===== config.mk =====
export PLATFORM = asap7
export DESIGN_NAME = pipelined_addsub
export DESIGN_NICKNAME = d
export VERILOG_FILES = /design/src/rtl/alu_pkg.sv /design/src/rtl/cla_segment.sv /design/src/rtl/pipelined_addsub.sv
export SDC_FILE = /design/constraint.sdc
export NUM_CORES = 1
export LEC_CHECK = 0
export ABC_CLOCK_PERIOD_IN_PS = 1020
export BUFFER_PORTS_ARGS = -buffer_cell BUFx4_ASAP7_75t_R
export CAP_MARGIN = 40
export CORE_ASPECT_RATIO = 1.1
export CORE_MARGIN = 1.2
export CORE_UTILIZATION = 40
export CORNER = WC
export DETAILED_ROUTE_END_ITERATION = 7
export PLACE_DENSITY = 0.67
export SYNTH_ARGS = -nofsm -noshare
export SYNTH_HDL_FRONTEND = slang
export SYNTH_SLANG_ARGS = --single-unit

===== constraint.sdc =====
# times in ps, capacitances in fF
create_clock -name clk -period 1020 [get_ports clk]
set_clock_uncertainty 20 [all_clocks]
set_input_delay 204 -clock clk [delete_from_list [all_inputs] [get_ports clk]]
set_output_delay 204 -clock clk [all_outputs]
set_load 1 [all_outputs]

===== src/rtl/alu_pkg.sv =====
// -----------------------------------------------------------------------------
// alu_pkg
// Shared definitions for the ALU add/subtract datapath.
//   ADD / SUB  : opcode encodings for the op_sub input
//   seg_width  : carry-chain segment width for a given word width and depth
//   flags_t    : status flag bundle registered alongside the result
// -----------------------------------------------------------------------------
package alu_pkg;

   localparam logic ADD = 1'b0;
   localparam logic SUB = 1'b1;

   // Bits handled by one pipeline stage; width must divide evenly by stages.
   function automatic int seg_width(input int width, input int stages);
      return width / stages;
   endfunction

   typedef struct packed {
      logic cout;
      logic ovf;
      logic zero;
   } flags_t;

endpackage


===== src/rtl/cla_segment.sv =====
// -----------------------------------------------------------------------------
// cla_segment
// Combinational carry-lookahead adder for one pipeline segment. Bits are
// split into GROUP-wide lookahead groups; inside a group every carry comes
// from the group-prefix generate/propagate terms, and group carries chain
// from one group to the next.
// Ports:
//   a_seg, b_seg [SEG-1:0] : operand bits (b already conditioned for subtract)
//   cin                    : carry into bit 0 of the segment
//   sum_seg [SEG-1:0]      : segment sum
//   cout                   : carry out of the segment MSB
//   c_msb                  : carry into the segment MSB (signed overflow term)
// -----------------------------------------------------------------------------
module cla_segment #(
   parameter int SEG   = 8,
   parameter int GROUP = 4
) (
   input  logic [SEG-1:0] a_seg,
   input  logic [SEG-1:0] b_seg,
   input  logic           cin,
   output logic [SEG-1:0] sum_seg,
   output logic           cout,
   output logic           c_msb
);

   localparam int NGRP = SEG / GROUP;

   logic [SEG-1:0] gen;
   logic [SEG-1:0] prop;
   logic [SEG-1:0] carry;

   assign gen  = a_seg & b_seg;
   assign prop = a_seg ^ b_seg;

   always_comb begin : p_lookahead
      logic grp_c;   // carry into the current group
      logic pre_g;   // prefix generate of the bits below idx inside the group
      logic pre_p;   // prefix propagate of the same bits
      // NOTE: every combinational output gets a value before any loop or
      // branch, so no path can leave it holding state (no latch).
      carry = '0;
      cout  = 1'b0;
      grp_c = cin;
      for (int j = 0; j < NGRP; j++) begin
         pre_g = 1'b0;
         pre_p = 1'b1;
         for (int i = 0; i < GROUP; i++) begin
            carry[j*GROUP + i] = pre_g | (pre_p & grp_c);
            pre_g = gen[j*GROUP + i] | (prop[j*GROUP + i] & pre_g);
            pre_p = pre_p & prop[j*GROUP + i];
         end
         grp_c = pre_g | (pre_p & grp_c);
      end
      cout = grp_c;
   end

   assign sum_seg = prop ^ carry;
   assign c_msb   = carry[SEG-1];

endmodule


===== src/rtl/pipelined_addsub.sv =====
// -----------------------------------------------------------------------------
// pipelined_addsub
// Pipelined add/subtract with carry-in and signed/unsigned status flags.
// Operands are captured in an input register, then the carry chain is
// resolved one SEG-bit segment per stage over STAGES stages; the last stage
// forms the flags and loads the output register. Latency is STAGES cycles
// from the accepting edge. Bubbles travel with the pipeline; a stall at the
// output freezes every stage.
//
// Optional build macro: ADDSUB_SATURATE_EN adds the 'sat' input; a beat
// with sat = 1 whose signed result overflows is clamped to the signed limit.
//
// Ports:
//   clk, clr_n          : clock, synchronous active-low reset
//   in_valid / in_ready : operand handshake (in_ready never depends on in_valid)
//   a, b [WIDTH-1:0]    : operands
//   op_sub              : 0 = a + b + cin, 1 = a - b - cin (cin is borrow)
//   cin                 : carry-in / borrow-in
//   sat                 : clamp on signed overflow (ADDSUB_SATURATE_EN only)
//   out_valid/out_ready : result handshake
//   sum [WIDTH-1:0]     : result
//   cout                : carry out (add) / not-borrow (sub)
//   ovf                 : signed overflow
//   zero                : sum == 0
// WIDTH must be a multiple of STAGES, and GROUP must divide WIDTH/STAGES.
// -----------------------------------------------------------------------------
module pipelined_addsub
   import alu_pkg::*;
#(
   parameter int WIDTH  = 32,
   parameter int STAGES = 4,
   parameter int GROUP  = 4
) (
   input  logic             clk,
   input  logic             clr_n,
   input  logic             in_valid,
   output logic             in_ready,
   input  logic [WIDTH-1:0] a,
   input  logic [WIDTH-1:0] b,
   input  logic             op_sub,
   input  logic             cin,
`ifdef ADDSUB_SATURATE_EN
   input  logic             sat,
`endif
   output logic             out_valid,
   input  logic             out_ready,
   output logic [WIDTH-1:0] sum,
   output logic             cout,
   output logic             ovf,
   output logic             zero
);

   localparam int SEG = seg_width(WIDTH, STAGES);
   localparam int TOP = (STAGES - 1) * SEG;   // lowest bit of the last segment

   // Stage k registers feed segment k: operands (the skew), the carry into
   // segment k, and the sum bits already resolved below k*SEG.
   logic [STAGES-1:0]            vld_q, vld_d;
   logic [STAGES-1:0][WIDTH-1:0] opa_q, opa_d;
   logic [STAGES-1:0][WIDTH-1:0] opb_q, opb_d;
   logic [STAGES-1:0][WIDTH-1:0] part_q, part_d;
   logic [STAGES-1:0]            cy_q, cy_d;
`ifdef ADDSUB_SATURATE_EN
   logic [STAGES-1:0]            sat_q, sat_d;
`endif

   logic             out_valid_q, out_valid_d;
   logic [WIDTH-1:0] sum_q, sum_d;
   flags_t           flags_q, flags_d;

   logic [STAGES-1:0][SEG-1:0] seg_sum;
   logic [STAGES-1:0]          seg_cout;
   logic [STAGES-1:0]          seg_cmsb;

   logic             advance;
   logic [WIDTH-1:0] b_eff;
   logic             c0;
   logic [WIDTH-1:0] res;
   logic             res_cout;
   logic             res_ovf;

   // Subtract is a + ~b + ~borrow.
   assign b_eff = (op_sub == SUB) ? ~b : b;
   assign c0    = (op_sub == SUB) ? ~cin : cin;

   // The whole pipeline moves together unless a held result is refused.
   assign advance  = ~out_valid_q | out_ready;
   assign in_ready = advance;

   for (genvar k = 0; k < STAGES; k++) begin : g_seg
      cla_segment #(
         .SEG   (SEG),
         .GROUP (GROUP)
      ) u_seg (
         .a_seg   (opa_q[k][k*SEG +: SEG]),
         .b_seg   (opb_q[k][k*SEG +: SEG]),
         .cin     (cy_q[k]),
         .sum_seg (seg_sum[k]),
         .cout    (seg_cout[k]),
         .c_msb   (seg_cmsb[k])
      );
   end

`ifdef ADDSUB_SATURATE_EN
   localparam logic [WIDTH-1:0] SMAX = {1'b0, {(WIDTH-1){1'b1}}};
   localparam logic [WIDTH-1:0] SMIN = {1'b1, {(WIDTH-1){1'b0}}};
`endif

   // Last stage: assemble the full word and its flags.
   always_comb begin
      res              = part_q[STAGES-1];
      res[TOP +: SEG]  = seg_sum[STAGES-1];
      res_cout         = seg_cout[STAGES-1];
      res_ovf          = seg_cmsb[STAGES-1] ^ res_cout;
`ifdef ADDSUB_SATURATE_EN
      // Overflow with no carry out means two positives wrapped negative.
      if (sat_q[STAGES-1] && res_ovf) begin
         res = res_cout ? SMIN : SMAX;
      end
`endif
   end

   always_comb begin
      vld_d       = vld_q;
      opa_d       = opa_q;
      opb_d       = opb_q;
      part_d      = part_q;
      cy_d        = cy_q;
`ifdef ADDSUB_SATURATE_EN
      sat_d       = sat_q;
`endif
      out_valid_d = out_valid_q;
      sum_d       = sum_q;
      flags_d     = flags_q;

      if (advance) begin
         // Payloads load only behind a valid slot, so a bubble leaves the
         // previous contents (and the output fields) untouched.
         vld_d[0] = in_valid;
         if (in_valid) begin
            opa_d[0]  = a;
            opb_d[0]  = b_eff;
            cy_d[0]   = c0;
            part_d[0] = '0;
`ifdef ADDSUB_SATURATE_EN
            sat_d[0]  = sat;
`endif
         end

         for (int k = 1; k < STAGES; k++) begin
            vld_d[k] = vld_q[k-1];
            if (vld_q[k-1]) begin
               opa_d[k]                   = opa_q[k-1];
               opb_d[k]                   = opb_q[k-1];
               cy_d[k]                    = seg_cout[k-1];
               part_d[k]                  = part_q[k-1];
               part_d[k][(k-1)*SEG +: SEG] = seg_sum[k-1];
`ifdef ADDSUB_SATURATE_EN
               sat_d[k]                   = sat_q[k-1];
`endif
            end
         end

         out_valid_d = vld_q[STAGES-1];
         if (vld_q[STAGES-1]) begin
            sum_d        = res;
            flags_d.cout = res_cout;
            flags_d.ovf  = res_ovf;
            flags_d.zero = ~|res;
         end
      end
   end

   // Data registers are cleared too: the result fields must read zero
   // after reset, and a reset must wipe every in-flight beat.
   always_ff @(posedge clk) begin
      if (!clr_n) begin
         // NOTE: sequential state uses non-blocking assignments so every
         // register samples the pre-edge value of the others.
         vld_q       <= '0;
         opa_q       <= '0;
         opb_q       <= '0;
         part_q      <= '0;
         cy_q        <= '0;
`ifdef ADDSUB_SATURATE_EN
         sat_q       <= '0;
`endif
         out_valid_q <= 1'b0;
         sum_q       <= '0;
         flags_q     <= '0;
      end else begin
         vld_q       <= vld_d;
         opa_q       <= opa_d;
         opb_q       <= opb_d;
         part_q      <= part_d;
         cy_q        <= cy_d;
`ifdef ADDSUB_SATURATE_EN
         sat_q       <= sat_d;
`endif
         out_valid_q <= out_valid_d;
         sum_q       <= sum_d;
         flags_q     <= flags_d;
      end
   end

   // The last stage's operand bits below its segment and the MSB carries of
   // the lower segments have no reader; collecting them keeps that explicit.
   logic unused_bits;
   assign unused_bits = ^{opa_q[STAGES-1], opb_q[STAGES-1], seg_cmsb};

   assign out_valid = out_valid_q;
   assign sum       = sum_q;
   assign cout      = flags_q.cout;
   assign ovf       = flags_q.ovf;
   assign zero      = flags_q.zero;

endmodule


==> summary.md, run 1 <==
| Metric | Value |
|---|---|
| Fin util | 0.402 |
| Share of cells above drive strength 1 | 0.394 |
| Peak VDD IR | 1.11 mV |
| Most frequent cells in the layout | 251 x DFFHQNx1, 246 x OA211x2, 176 x INVx1 |
| IO Pins | 107 |
| DIE AREA | 543 um^2 |
| Drt drc | 0 |
| Post-synthesis cell count | 1383 |
| Worst Path Arrival | 859 ps |
| Fin cells | 1345 |
| F_max | 1.28 GHz |
| Max stage delay on crit path | 88 ps |
| Top-area cell type share of the netlist area | 0.421 |
| Crit Reg-Reg Endpoint | zero$_SDFFE_PN0P_ |
| CP delay by family, top | adder cells |
| Worst Hold Class | reg2reg |
| Post-route ant nets | 0 |
| Setup TNS | 0 ps |
| GR Overflow Total | 0 |
| CP endpoint | zero$_SDFFE_PN0P_ |
| Initial drt markers | 357 |
| Max stage delay cell, worst path | FAx1 |
| Pwr dens | 2880 nW/um^2 |
| Status | completed |
| CTS HTree Levels | 1 |
| CTS tree | done |
| Number of hold violations in the final report | 0 |
| Vias/cell | 6.85 |
| WP depth | 15 |
| Crit Reg-Reg Startpoint | cy_q[3]$_SDFFE_PN0P_ |
| Worst r2r path cells | 15 |
| Routed length per instance | 1.95 um |
| CP cell instances | MAJx2 > MAJx2 > FAx1 > INVx1 > FAx1 > INVx1 > MAJx2 > MAJx2 > FAx1 > INVx1 > FAx1 > OR4x1 > NOR2x1 > AND4x1 > AO32x1 |
| Layout Nets | 1270 |
| Die Y | 24.3 um |
| Synthesized flop and latch total | 252 |
| RSZ-0062 raised after global routing | false |
| Clk buf depth | 3 |
| Flop-to-flop setup slack | 239 ps |
| Final Hold Slack | 75.5 ps |
| Mapped Nets | 1477 |
| I/O Buffers | 106 |
| Fin worst setup slack | 239 ps |
| Slew HR | 0.187 |
| Gr usage total | 0.0570 |
| Vias | 9215 |
| Finish-stage setup viols | 0 |
| Placeable Area | 429 um^2 |
| Fin area | 173 um^2 |
| Slew Viols, Final | 0 |
| Post-synth cell types | 26 |
| Tcrit/Tclk final | 0.766 |
| Starting density of the core | 0.407 |
| Mean Syn Cell Area | 0.126 um^2 |
| Worst Setup SP | cy_q[3]$_SDFFE_PN0P_ |
| Post-place setup slack | 238 ps |
| Largest net degree at the start of global routing | 137 |
| Post_cts resized | 0 |
| CP Capture Type | flip-flop |
| Required @ worst endpoint | 1098 ps |
| Buffers and inverters on the worst path | 3 |
| Largest cells by area after synthesis | DFFHQNx1 42%, OA211x2 16%, BUFx2 14%, NAND2x1 8.2%, INVx1 4.4% |
| First-pass GRT wire length | 4220 um |
| Lkg Pwr | 2150 nW |
| Clock transition at path regs | 23 ps |
| Vias in the first global route | 8440 |
| Yosys top cell by area | DFFHQNx1 |
| Num CTS Buffers | 15 |
| CTS Hold Bufs | 0 |
| Seq/Total Area, Yosys | 0.421 |
| Worst slew pin tran | 260 ps |
| Placed cell area | 166 um^2 |
| Filler cells | 1950 |
| Tmin final | 781 ps |
| Layout area overhead | -1.23% |
| Placer congestion estimate | 0.519 |
| Max_cap viols | 0 |
| # clock sinks | 252 |
| CP max FO | 3 |
| Detailed Routing Iterations Pass 1 | 4 |
| Final Power | 0.497 mW |
| Yosys warnings | 1 |
| Post-CTS Setup Bufs | 0 |
| Routed wire length | 2630 um |
| Worst setup path category | reg2reg |
| ANT cells | 0 |
| Startpoint Class | flip-flop |
| Post-Place Cells | 1319 |
| Post-DP HPWL | 1860 um |
| Die X | 22.3 um |
| Root buffer cell | BUFx8 |
| Commonest non-fill, non-tap cell in the layout | DFFHQNx1 |
| FP Rows | 80 |
| Syn Std Cell Area | 175 um^2 |
| Clock latency on the worst-skew pair | 121 ps |
synth_stat cells:
cell / count
AND4x1: 5
INVx2: 1
AO32x1: 1
OR3x1: 70
AO21x1: 15
AND3x1: 2
XNOR2x2: 16
INVx1: 176
FAx1: 24
AND2x2: 1
AND5x1: 2
DFFHQNx1: 252
AND2x4: 1
NAND2x1: 164
NOR2x2: 1
OR4x1: 2
OA21x2: 5
BUFx2: 325
BUFx3: 14
NOR2x1: 6
MAJx2: 16
XOR2x2: 33
BUFx6f: 1
OR2x2: 3
NAND2x2: 1
OA211x2: 246
final cells by class:
cell class | instances | area [um^2] | area share
clock inverters | 6 | 0.554 | 0.00321
clock buffers | 20 | 5.77 | 0.0335
flip-flops and latches | 252 | 73.5 | 0.426
inverters | 177 | 7.76 | 0.0450
multi-input cells | 614 | 68.4 | 0.396
repair buffers | 116 | 11.9 | 0.0690
well taps | 160 | 4.67 | 0.0270
worst min-delay path: cells and delay by family (launching register included):
family,cells,cell delay (ps)
buffers and inverters,1,19
DFF,1,73
AOI/OAI and AO/OA,1,37
flip-flops by register name (all words and copies together) (netlist names):
register	cells
zero	1
sum	32
ovf	1
opb_q	80
opa_q	80
out_valid	1
part_q	48
cout	1
cy_q	4
vld_q	4
worst min-delay path by stage:
stage	from	to	cells after the start
6_report	part_q[119]$_SDFFE_PN0P_	sum[23]$_SDFFE_PN0P_	2
5_1_grt	part_q[119]$_SDFFE_PN0P_	sum[23]$_SDFFE_PN0P_	2
4_1_cts	part_q[119]$_SDFFE_PN0P_	sum[23]$_SDFFE_PN0P_	2
3_5_place_dp	zero$_SDFFE_PN0P_	zero$_SDFFE_PN0P_	2
3_3_place_gp	zero$_SDFFE_PN0P_	zero$_SDFFE_PN0P_	2
2_1_floorplan	part_q[119]$_SDFFE_PN0P_	sum[23]$_SDFFE_PN0P_	2
where the power goes:
| part | leakage [nW] | total, mW | switching (mW) | internal, mW |
|---|---|---|---|---|
| sequential | 680 | 0.257 | 0.00849 | 0.248 |
| combinational | 1330 | 0.0627 | 0.0262 | 0.0351 |
| clock | 134 | 0.177 | 0.0804 | 0.0966 |
kinds of logic (layout without fill, tap and decap cells):
family | after synthesis | after routing | synth area share
compound gates | 267 | 267 | 0.175
xor+xnor | 49 | 49 | 0.0450
fa+ha+maj | 40 | 40 | 0.0401
buf+inv | 517 | 319 | 0.188
flops | 252 | 252 | 0.421
simple gates | 258 | 258 | 0.131
layer usage:
metal,wire length [um],track usage,part of all wire,vias to the layer above
M1,-,-,-,3800
M2,1240,0.150,0.47,4976
M3,1130,0.101,0.43,368
M4,192,0.0160,0.073,69
M5,72,0.0134,0.027,2
M6,0,0,0,0
M7,0,0,0,-
No activity file was read; power rests on OpenSTA's default activity.
==> run 2: changes to the inputs <==
--- a/config.mk
+++ b/config.mk
@@ -5,7 +5,7 @@
 export SDC_FILE = /design/constraint.sdc
 export NUM_CORES = 1
 export LEC_CHECK = 0
-export ABC_CLOCK_PERIOD_IN_PS = 1020
+export ABC_CLOCK_PERIOD_IN_PS = 760
 export BUFFER_PORTS_ARGS = -buffer_cell BUFx4_ASAP7_75t_R
 export CAP_MARGIN = 40
 export CORE_ASPECT_RATIO = 1.1
==> constraint.sdc (replaced) <==
# times in ps, capacitances in fF
create_clock -name clk -period 760 [get_ports clk]
set_clock_uncertainty 20 [all_clocks]
set_input_delay 152 -clock clk [delete_from_list [all_inputs] [get_ports clk]]
set_output_delay 152 -clock clk [all_outputs]
set_load 1 [all_outputs]
==> run 2 against run 1 <==
Net effect: first-iteration DRC count rose by 19%; global-route usage rose by 0.088 points; total power rose by 31%; utilization rose by 0.17 points; the run now ends with negative setup slack unresolved; critical endpoint unchanged; clock power rose by 24%; register-to-register slack got worse by 240 ps; sequential share of layout area fell by 0.18 points; routed wire length rose by 2.0%; design area rose by 0.41%; maximum frequency rose by 2.7%.
==> summary.md, run 2 (synthesis gave the netlist of run 1 again) <==
| Metric | Value |
|---|---|
| FP Rows | 80 (unchanged) |
| Post-route ant nets | 0 (unchanged) |
| Clock latency on the worst-skew pair | 117 ps (was 121 ps) |
| DIE AREA | 543 um^2 (unchanged) |
| Placer congestion estimate | 0.518 (was 0.519) |
| Starting density of the core | 0.407 (unchanged) |
| Share of cells above drive strength 1 | 0.398 (was 0.394) |
| Clk buf depth | 3 (unchanged) |
| Top flop regs | opa_q (80), opb_q (80), part_q (48) (unchanged) |
| Lkg Pwr | 2160 nW (was 2150 nW) |
| Commonest non-fill, non-tap cell in the layout | DFFHQNx1 (unchanged) |
| Finish-stage setup viols | 1 (was 0) |
| Post-place setup slack | 2.41 ps (was 238 ps) |
| IO Pins | 107 (unchanged) |
| Required @ worst endpoint | 832 ps (was 1098 ps) |
| Routed wire length | 2680 um (was 2630 um) |
| Tmin final | 760 ps (was 781 ps) |
| F_max | 1.32 GHz (was 1.28 GHz) |
| I/O Buffers | 106 (unchanged) |
| Placeable Area | 429 um^2 (unchanged) |
| ANT cells | 0 (unchanged) |
| Tcrit/Tclk final | 1.00 (was 0.766) |
| Peak VDD IR | 1.67 mV (was 1.11 mV) |
| Root buffer cell | BUFx8 (unchanged) |
| CP Capture Type | flip-flop (unchanged) |
| Placed cell area | 167 um^2 (was 166 um^2) |
| Startpoint Class | flip-flop (unchanged) |
| Most frequent cells in the layout | 252 x DFFHQNx1, 246 x OA211x2, 176 x INVx1 (was 251 x DFFHQNx1, 246 x OA211x2, 176 x INVx1) |
| Filler cells | 2007 (was 1950) |
| CP max FO | 2 (was 3) |
| Slew HR | 0.0547 (was 0.187) |
| Vias | 9262 (was 9215) |
| Worst setup path category | reg2reg (unchanged) |
| Die Y | 24.3 um (unchanged) |
| RSZ-0062 raised after global routing | true (was false) |
| Slew Viols, Final | 0 (unchanged) |
| Largest net degree at the start of global routing | 149 (was 137) |
| Vias in the first global route | 8261 (was 8440) |
| Status | complete, but fails checks (was completed) |
| Fin worst setup slack | -0.103 ps (was 239 ps) |
| Initial drt markers | 426 (was 357) |
| Clock transition at path regs | 27 ps (was 23 ps) |
| Failing checks | negative setup slack |
| CTS HTree Levels | 1 (unchanged) |
| CTS tree | done (unchanged) |
| GR Overflow Total | 0 (unchanged) |
| Fin area | 173 um^2 (about the same) |
| Num CTS Buffers | 15 (unchanged) |
| Pwr dens | 3750 nW/um^2 (was 2880 nW/um^2) |
| Drt drc | 0 (unchanged) |
| Layout Nets | 1281 (was 1270) |
| Die X | 22.3 um (unchanged) |
| Post_cts resized | 0 (unchanged) |
| Worst Hold Class | in2reg (was reg2reg) |
| Detailed Routing Iterations Pass 1 | 4 (unchanged) |
| Gr usage total | 0.0579 (was 0.0570) |
| Worst Path Arrival | 832 ps (was 859 ps) |
| Routed length per instance | 1.98 um (was 1.95 um) |
| CTS Hold Bufs | 0 (unchanged) |
| Number of hold violations in the final report | 0 (unchanged) |
| # clock sinks | 252 (unchanged) |
| Worst slew pin tran | 303 ps (was 260 ps) |
| Max_cap viols | 0 (unchanged) |
| Layout area overhead | -0.818% (was -1.23%) |
| First-pass GRT wire length | 4270 um (was 4220 um) |
| Vias/cell | 6.84 (was 6.85) |
| Post-DP HPWL | 1910 um (was 1860 um) |
[run 2: cell count changes in the layout (fill, tap and decap cells not counted), sizes merged]
cell | previous run | this run
BUF | 136 | 150
INV | 183 | 177
CKINVDC | 0 | 1
[run 2: area by class of cell]
| cell class | count | area (um^2) | share of cell area |
|---|---|---|---|
| clock inverters | 1 | 0.408 | 0.00236 |
| inverters | 177 | 7.76 | 0.0448 |
| clock buffers | 23 | 5.48 | 0.0316 |
| flip-flops and latches | 252 | 73.5 | 0.424 |
| well taps | 160 | 4.67 | 0.0269 |
| repair buffers | 127 | 13.1 | 0.0755 |
| multi-input cells | 614 | 68.4 | 0.395 |
[run 2: per-layer routing]
metal,share of wire,global-route usage,up-vias,wire (um)
M5,0.027,0.0130,0,72
M3,0.43,0.103,343,1160
M1,-,-,3820,-
M2,0.47,0.153,5037,1260
M7,0,0,-,0
M6,0,0,0,0
M4,0.068,0.0155,62,182
[run 2: worst max-delay path, stage by stage (launching register included)]
cell      delay [ps]
DFFHQNx1          86
MAJx2             53
MAJx2             45
FAx1              31
INVx1             28
FAx1              34
INVx1             28
MAJx2             45
MAJx2             42
FAx1              38
INVx1             31
FAx1              92
OR4x1             71
NOR2x1            17
AND4x1            40
AO32x1            35
[run 2: through the flow]
step | hold WS (ps) | TNS (ps) | total power, mW | cells | util
after floorplan | 81.9 | -8.72 | 0.439 | 1383 | -
after global placement | 79.8 | 0 | 0.438 | 1329 | 0.390
after detailed placement | 80.5 | 0 | 0.439 | 1329 | 0.390
after CTS | 71.1 | -4.44 | 0.653 | 1354 | 0.404
after global routing | 66.2 | -21.3 | 0.667 | 1354 | 0.404
final | 71.6 | -0.103 | 0.649 | 1354 | 0.404
[run 2: where the power goes]
| group | switching (mW) | internal, mW |
|---|---|---|
| clock | 0.103 | 0.117 |
| combinational | 0.0358 | 0.0477 |
| sequential | 0.0111 | 0.332 |
[run 2: path summary, 6_finish.rpt]
path / from / to / slack [ps] / depth (start not counted)
setup / recovery: opb_q[120]$_SDFFE_PN0P_ / zero$_SDFFE_PN0P_ / -0.1 / 15
hold / removal: a[9] / opa_q[9]$_SDFFE_PN0P_ / 72 / 2
setup reg to reg: opb_q[120]$_SDFFE_PN0P_ / zero$_SDFFE_PN0P_ / -0.1 / 15
hold reg to reg: zero$_SDFFE_PN0P_ / zero$_SDFFE_PN0P_ / 80 / 2
[run 2: what timing repair did]
action,CTS,global route
endpoints found under the setup margin,1,1
hold endpoints to repair,0,0
cloned,0,0
setup buffers,1,0
pin swaps,6,2
==> run 3: changes to the inputs <==
--- a/config.mk
+++ b/config.mk
@@ -12,6 +12,7 @@
 export CORE_MARGIN = 1.2
 export CORE_UTILIZATION = 40
 export CORNER = WC
+export CTS_BUF_LIST = BUFx8_ASAP7_75t_R
 export DETAILED_ROUTE_END_ITERATION = 7
 export PLACE_DENSITY = 0.67
 export SYNTH_ARGS = -nofsm -noshare
==> run 3 against run 2 <==
Net effect: the run now ends clean; non-clock buffer count stayed put; register-to-register slack improved by 10 ps; global-route usage is essentially flat; die area unchanged; clock power is 13% higher; clock-buffer cell count increased by 16; largest power group unchanged; highest routed layer unchanged.
==> summary.md, run 3 (synthesis gave the netlist of run 1 again) <==
| Metric | Value |
|---|---|
| Status | completed (was complete, but fails checks) |
| Tcrit/Tclk final | 0.987 (was 1.00) |
| ANT cells | 0 (unchanged) |
| Post_cts resized | 0 (unchanged) |
| Detailed Routing Iterations Pass 1 | 4 (unchanged) |
| Routed length per instance | 1.94 um (was 1.98 um) |
| Lkg Pwr | 2180 nW (was 2160 nW) |
| Hold path startpoint | a[31] (was a[9]) |
| Top flop regs | opa_q (80), opb_q (80), part_q (48) (unchanged) |
| Placer congestion estimate | 0.518 (unchanged) |
| Worst setup path category | reg2reg (unchanged) |
| Worst Setup SP | cy_q[3]$_SDFFE_PN0P_ (was opb_q[120]$_SDFFE_PN0P_) |
| CP max FO | 2 (unchanged) |
| Clock transition at path regs | 23 ps (was 27 ps) |
| CTS tree | done (unchanged) |
| Clock latency on the worst-skew pair | 121 ps (was 117 ps) |
| Slew Viols, Final | 0 (unchanged) |
| Most frequent cells in the layout | 252 x DFFHQNx1, 246 x OA211x2, 183 x INVx1 (was 252 x DFFHQNx1, 246 x OA211x2, 176 x INVx1) |
| Gr usage total | 0.0582 (was 0.0579) |
| Largest net degree at the start of global routing | 149 (unchanged) |
| Clk buf depth | 3 (unchanged) |
| CTS Hold Bufs | 0 (unchanged) |
| IO Pins | 107 (unchanged) |
| CP cell instances | MAJx2 > MAJx2 > FAx1 > INVx1 > FAx1 > INVx1 > MAJx2 > MAJx2 > FAx1 > INVx1 > FAx1 > OR4x1 > NOR2x1 > AND4x1 > AO32x1 (unchanged) |
| Finish-stage setup viols | 0 (was 1) |
| Layout Nets | 1296 (was 1281) |
| Worst slew pin tran | 316 ps (was 303 ps) |
| Required @ worst endpoint | 835 ps (was 832 ps) |
| Peak VDD IR | 1.38 mV (was 1.67 mV) |
| Root buffer cell | BUFx8 (unchanged) |
| Die X | 22.3 um (unchanged) |
| Vias | 9402 (was 9262) |
| Number of hold violations in the final report | 0 (unchanged) |
| I/O Buffers | 106 (unchanged) |
| Starting density of the core | 0.407 (unchanged) |
| Post-DP HPWL | 1910 um (unchanged) |
| GR Overflow Total | 0 (unchanged) |
| Tmin final | 750 ps (was 760 ps) |
| Filler cells | 2000 (was 2007) |
| Final Power | 0.677 mW (was 0.649 mW) |
| Initial drt markers | 375 (was 426) |
| Drt drc | 0 (unchanged) |
| Startpoint Class | flip-flop (unchanged) |
| DIE AREA | 543 um^2 (unchanged) |
| Routed wire length | 2690 um (was 2680 um) |
| Num CTS Buffers | 30 (was 15) |
| # clock sinks | 252 (unchanged) |
| RSZ-0062 raised after global routing | true (unchanged) |
| Share of cells above drive strength 1 | 0.407 (was 0.398) |
| Vias/cell | 6.79 (was 6.84) |
| CP Capture Type | flip-flop (unchanged) |
| Max stage delay on crit path | 88 ps (was 92 ps) |
| Post-route ant nets | 0 (unchanged) |
| CTS HTree Levels | 1 (unchanged) |
| Placeable Area | 429 um^2 (unchanged) |
| Pwr dens | 3860 nW/um^2 (was 3750 nW/um^2) |
| FP Rows | 80 (unchanged) |
| Crit Reg-Reg Startpoint | cy_q[3]$_SDFFE_PN0P_ (was opb_q[120]$_SDFFE_PN0P_) |
| Commonest non-fill, non-tap cell in the layout | DFFHQNx1 (unchanged) |
| First-pass GRT wire length | 4290 um (was 4270 um) |
| Vias in the first global route | 8388 (was 8261) |
| Max stage delay cell, worst path | DFFHQNx1 (was FAx1) |
| F_max | 1.33 GHz (was 1.32 GHz) |
| Slew HR | 0.0121 (was 0.0547) |
| Worst Path Arrival | 825 ps (was 832 ps) |
| Worst Hold Class | in2reg (unchanged) |
| Max_cap viols | 0 (unchanged) |
| Layout area overhead | 0.359% (was -0.818%) |
| Setup TNS | 0 ps (was -0.103 ps) |
| Die Y | 24.3 um (unchanged) |
[run 3: metrics by stage]
stage	setup WS, ps	instances	hold slack (ps)	area [um^2]	utilization
6_report	10.2	1385	71.5	175	0.408
5_1_grt	-15.0	1385	61.0	175	0.408
4_1_cts	0.906	1385	66.7	175	0.408
3_5_place_dp	2.41	1329	80.5	167	0.390
3_3_place_gp	13.4	1329	79.8	167	0.390
2_1_floorplan	-8.72	1383	81.9	175	-
[run 3: path summary, 6_finish.rpt]
path,to,slack (ps),depth (start not counted)
max,zero$_SDFFE_PN0P_,10,15
min,opa_q[31]$_SDFFE_PN0P_,71,2
max reg2reg,zero$_SDFFE_PN0P_,10,15
min reg2reg,zero$_SDFFE_PN0P_,81,2
[run 3: final cells by class]
cell class                 instances  area (um^2)  area share
sequential                       252         73.5       0.419
clock buffer                      39         6.82      0.0389
inverter                         177         7.76      0.0442
clock inverter                    16         1.12     0.00640
multi-input combinational        614         68.4       0.390
tap                              160         4.67      0.0266
timing repair buffer             127         13.1      0.0746
[run 3: repair_timing]
action                     in CTS  in global routing
setup buffers                   1                  0
setup endpoints to repair       1                  1
pin swaps                       4                  5
[run 3: worst max-delay path, delay by kind of cell, from the launching register on]
kind / cells / cell delay [ps]
AO/OA/AOI/OAI: 1 / 35
adder cells (fa/ha/maj): 8 / 370
buffers and inverters: 3 / 86
flip-flops: 1 / 88
AND/OR/NAND/NOR: 3 / 125
[run 3: power by group]
group | leakage (nW) | internal (mW) | switching, mW
registers | 680 | 0.332 | 0.0111
clock network | 140 | 0.140 | 0.109
logic | 1360 | 0.0477 | 0.0358
[run 3: layer usage]
| metal | up-vias | part of all wire | wire, um | track usage |
|---|---|---|---|---|
| M6 | 0 | 0 | 0 | 0 |
| M4 | 80 | 0.070 | 189 | 0.0169 |
| M1 | 3867 | - | - | - |
| M3 | 354 | 0.42 | 1140 | 0.102 |
| M7 | - | 0 | 0 | 0 |
| M2 | 5101 | 0.47 | 1270 | 0.152 |
| M5 | 0 | 0.033 | 90 | 0.0167 |
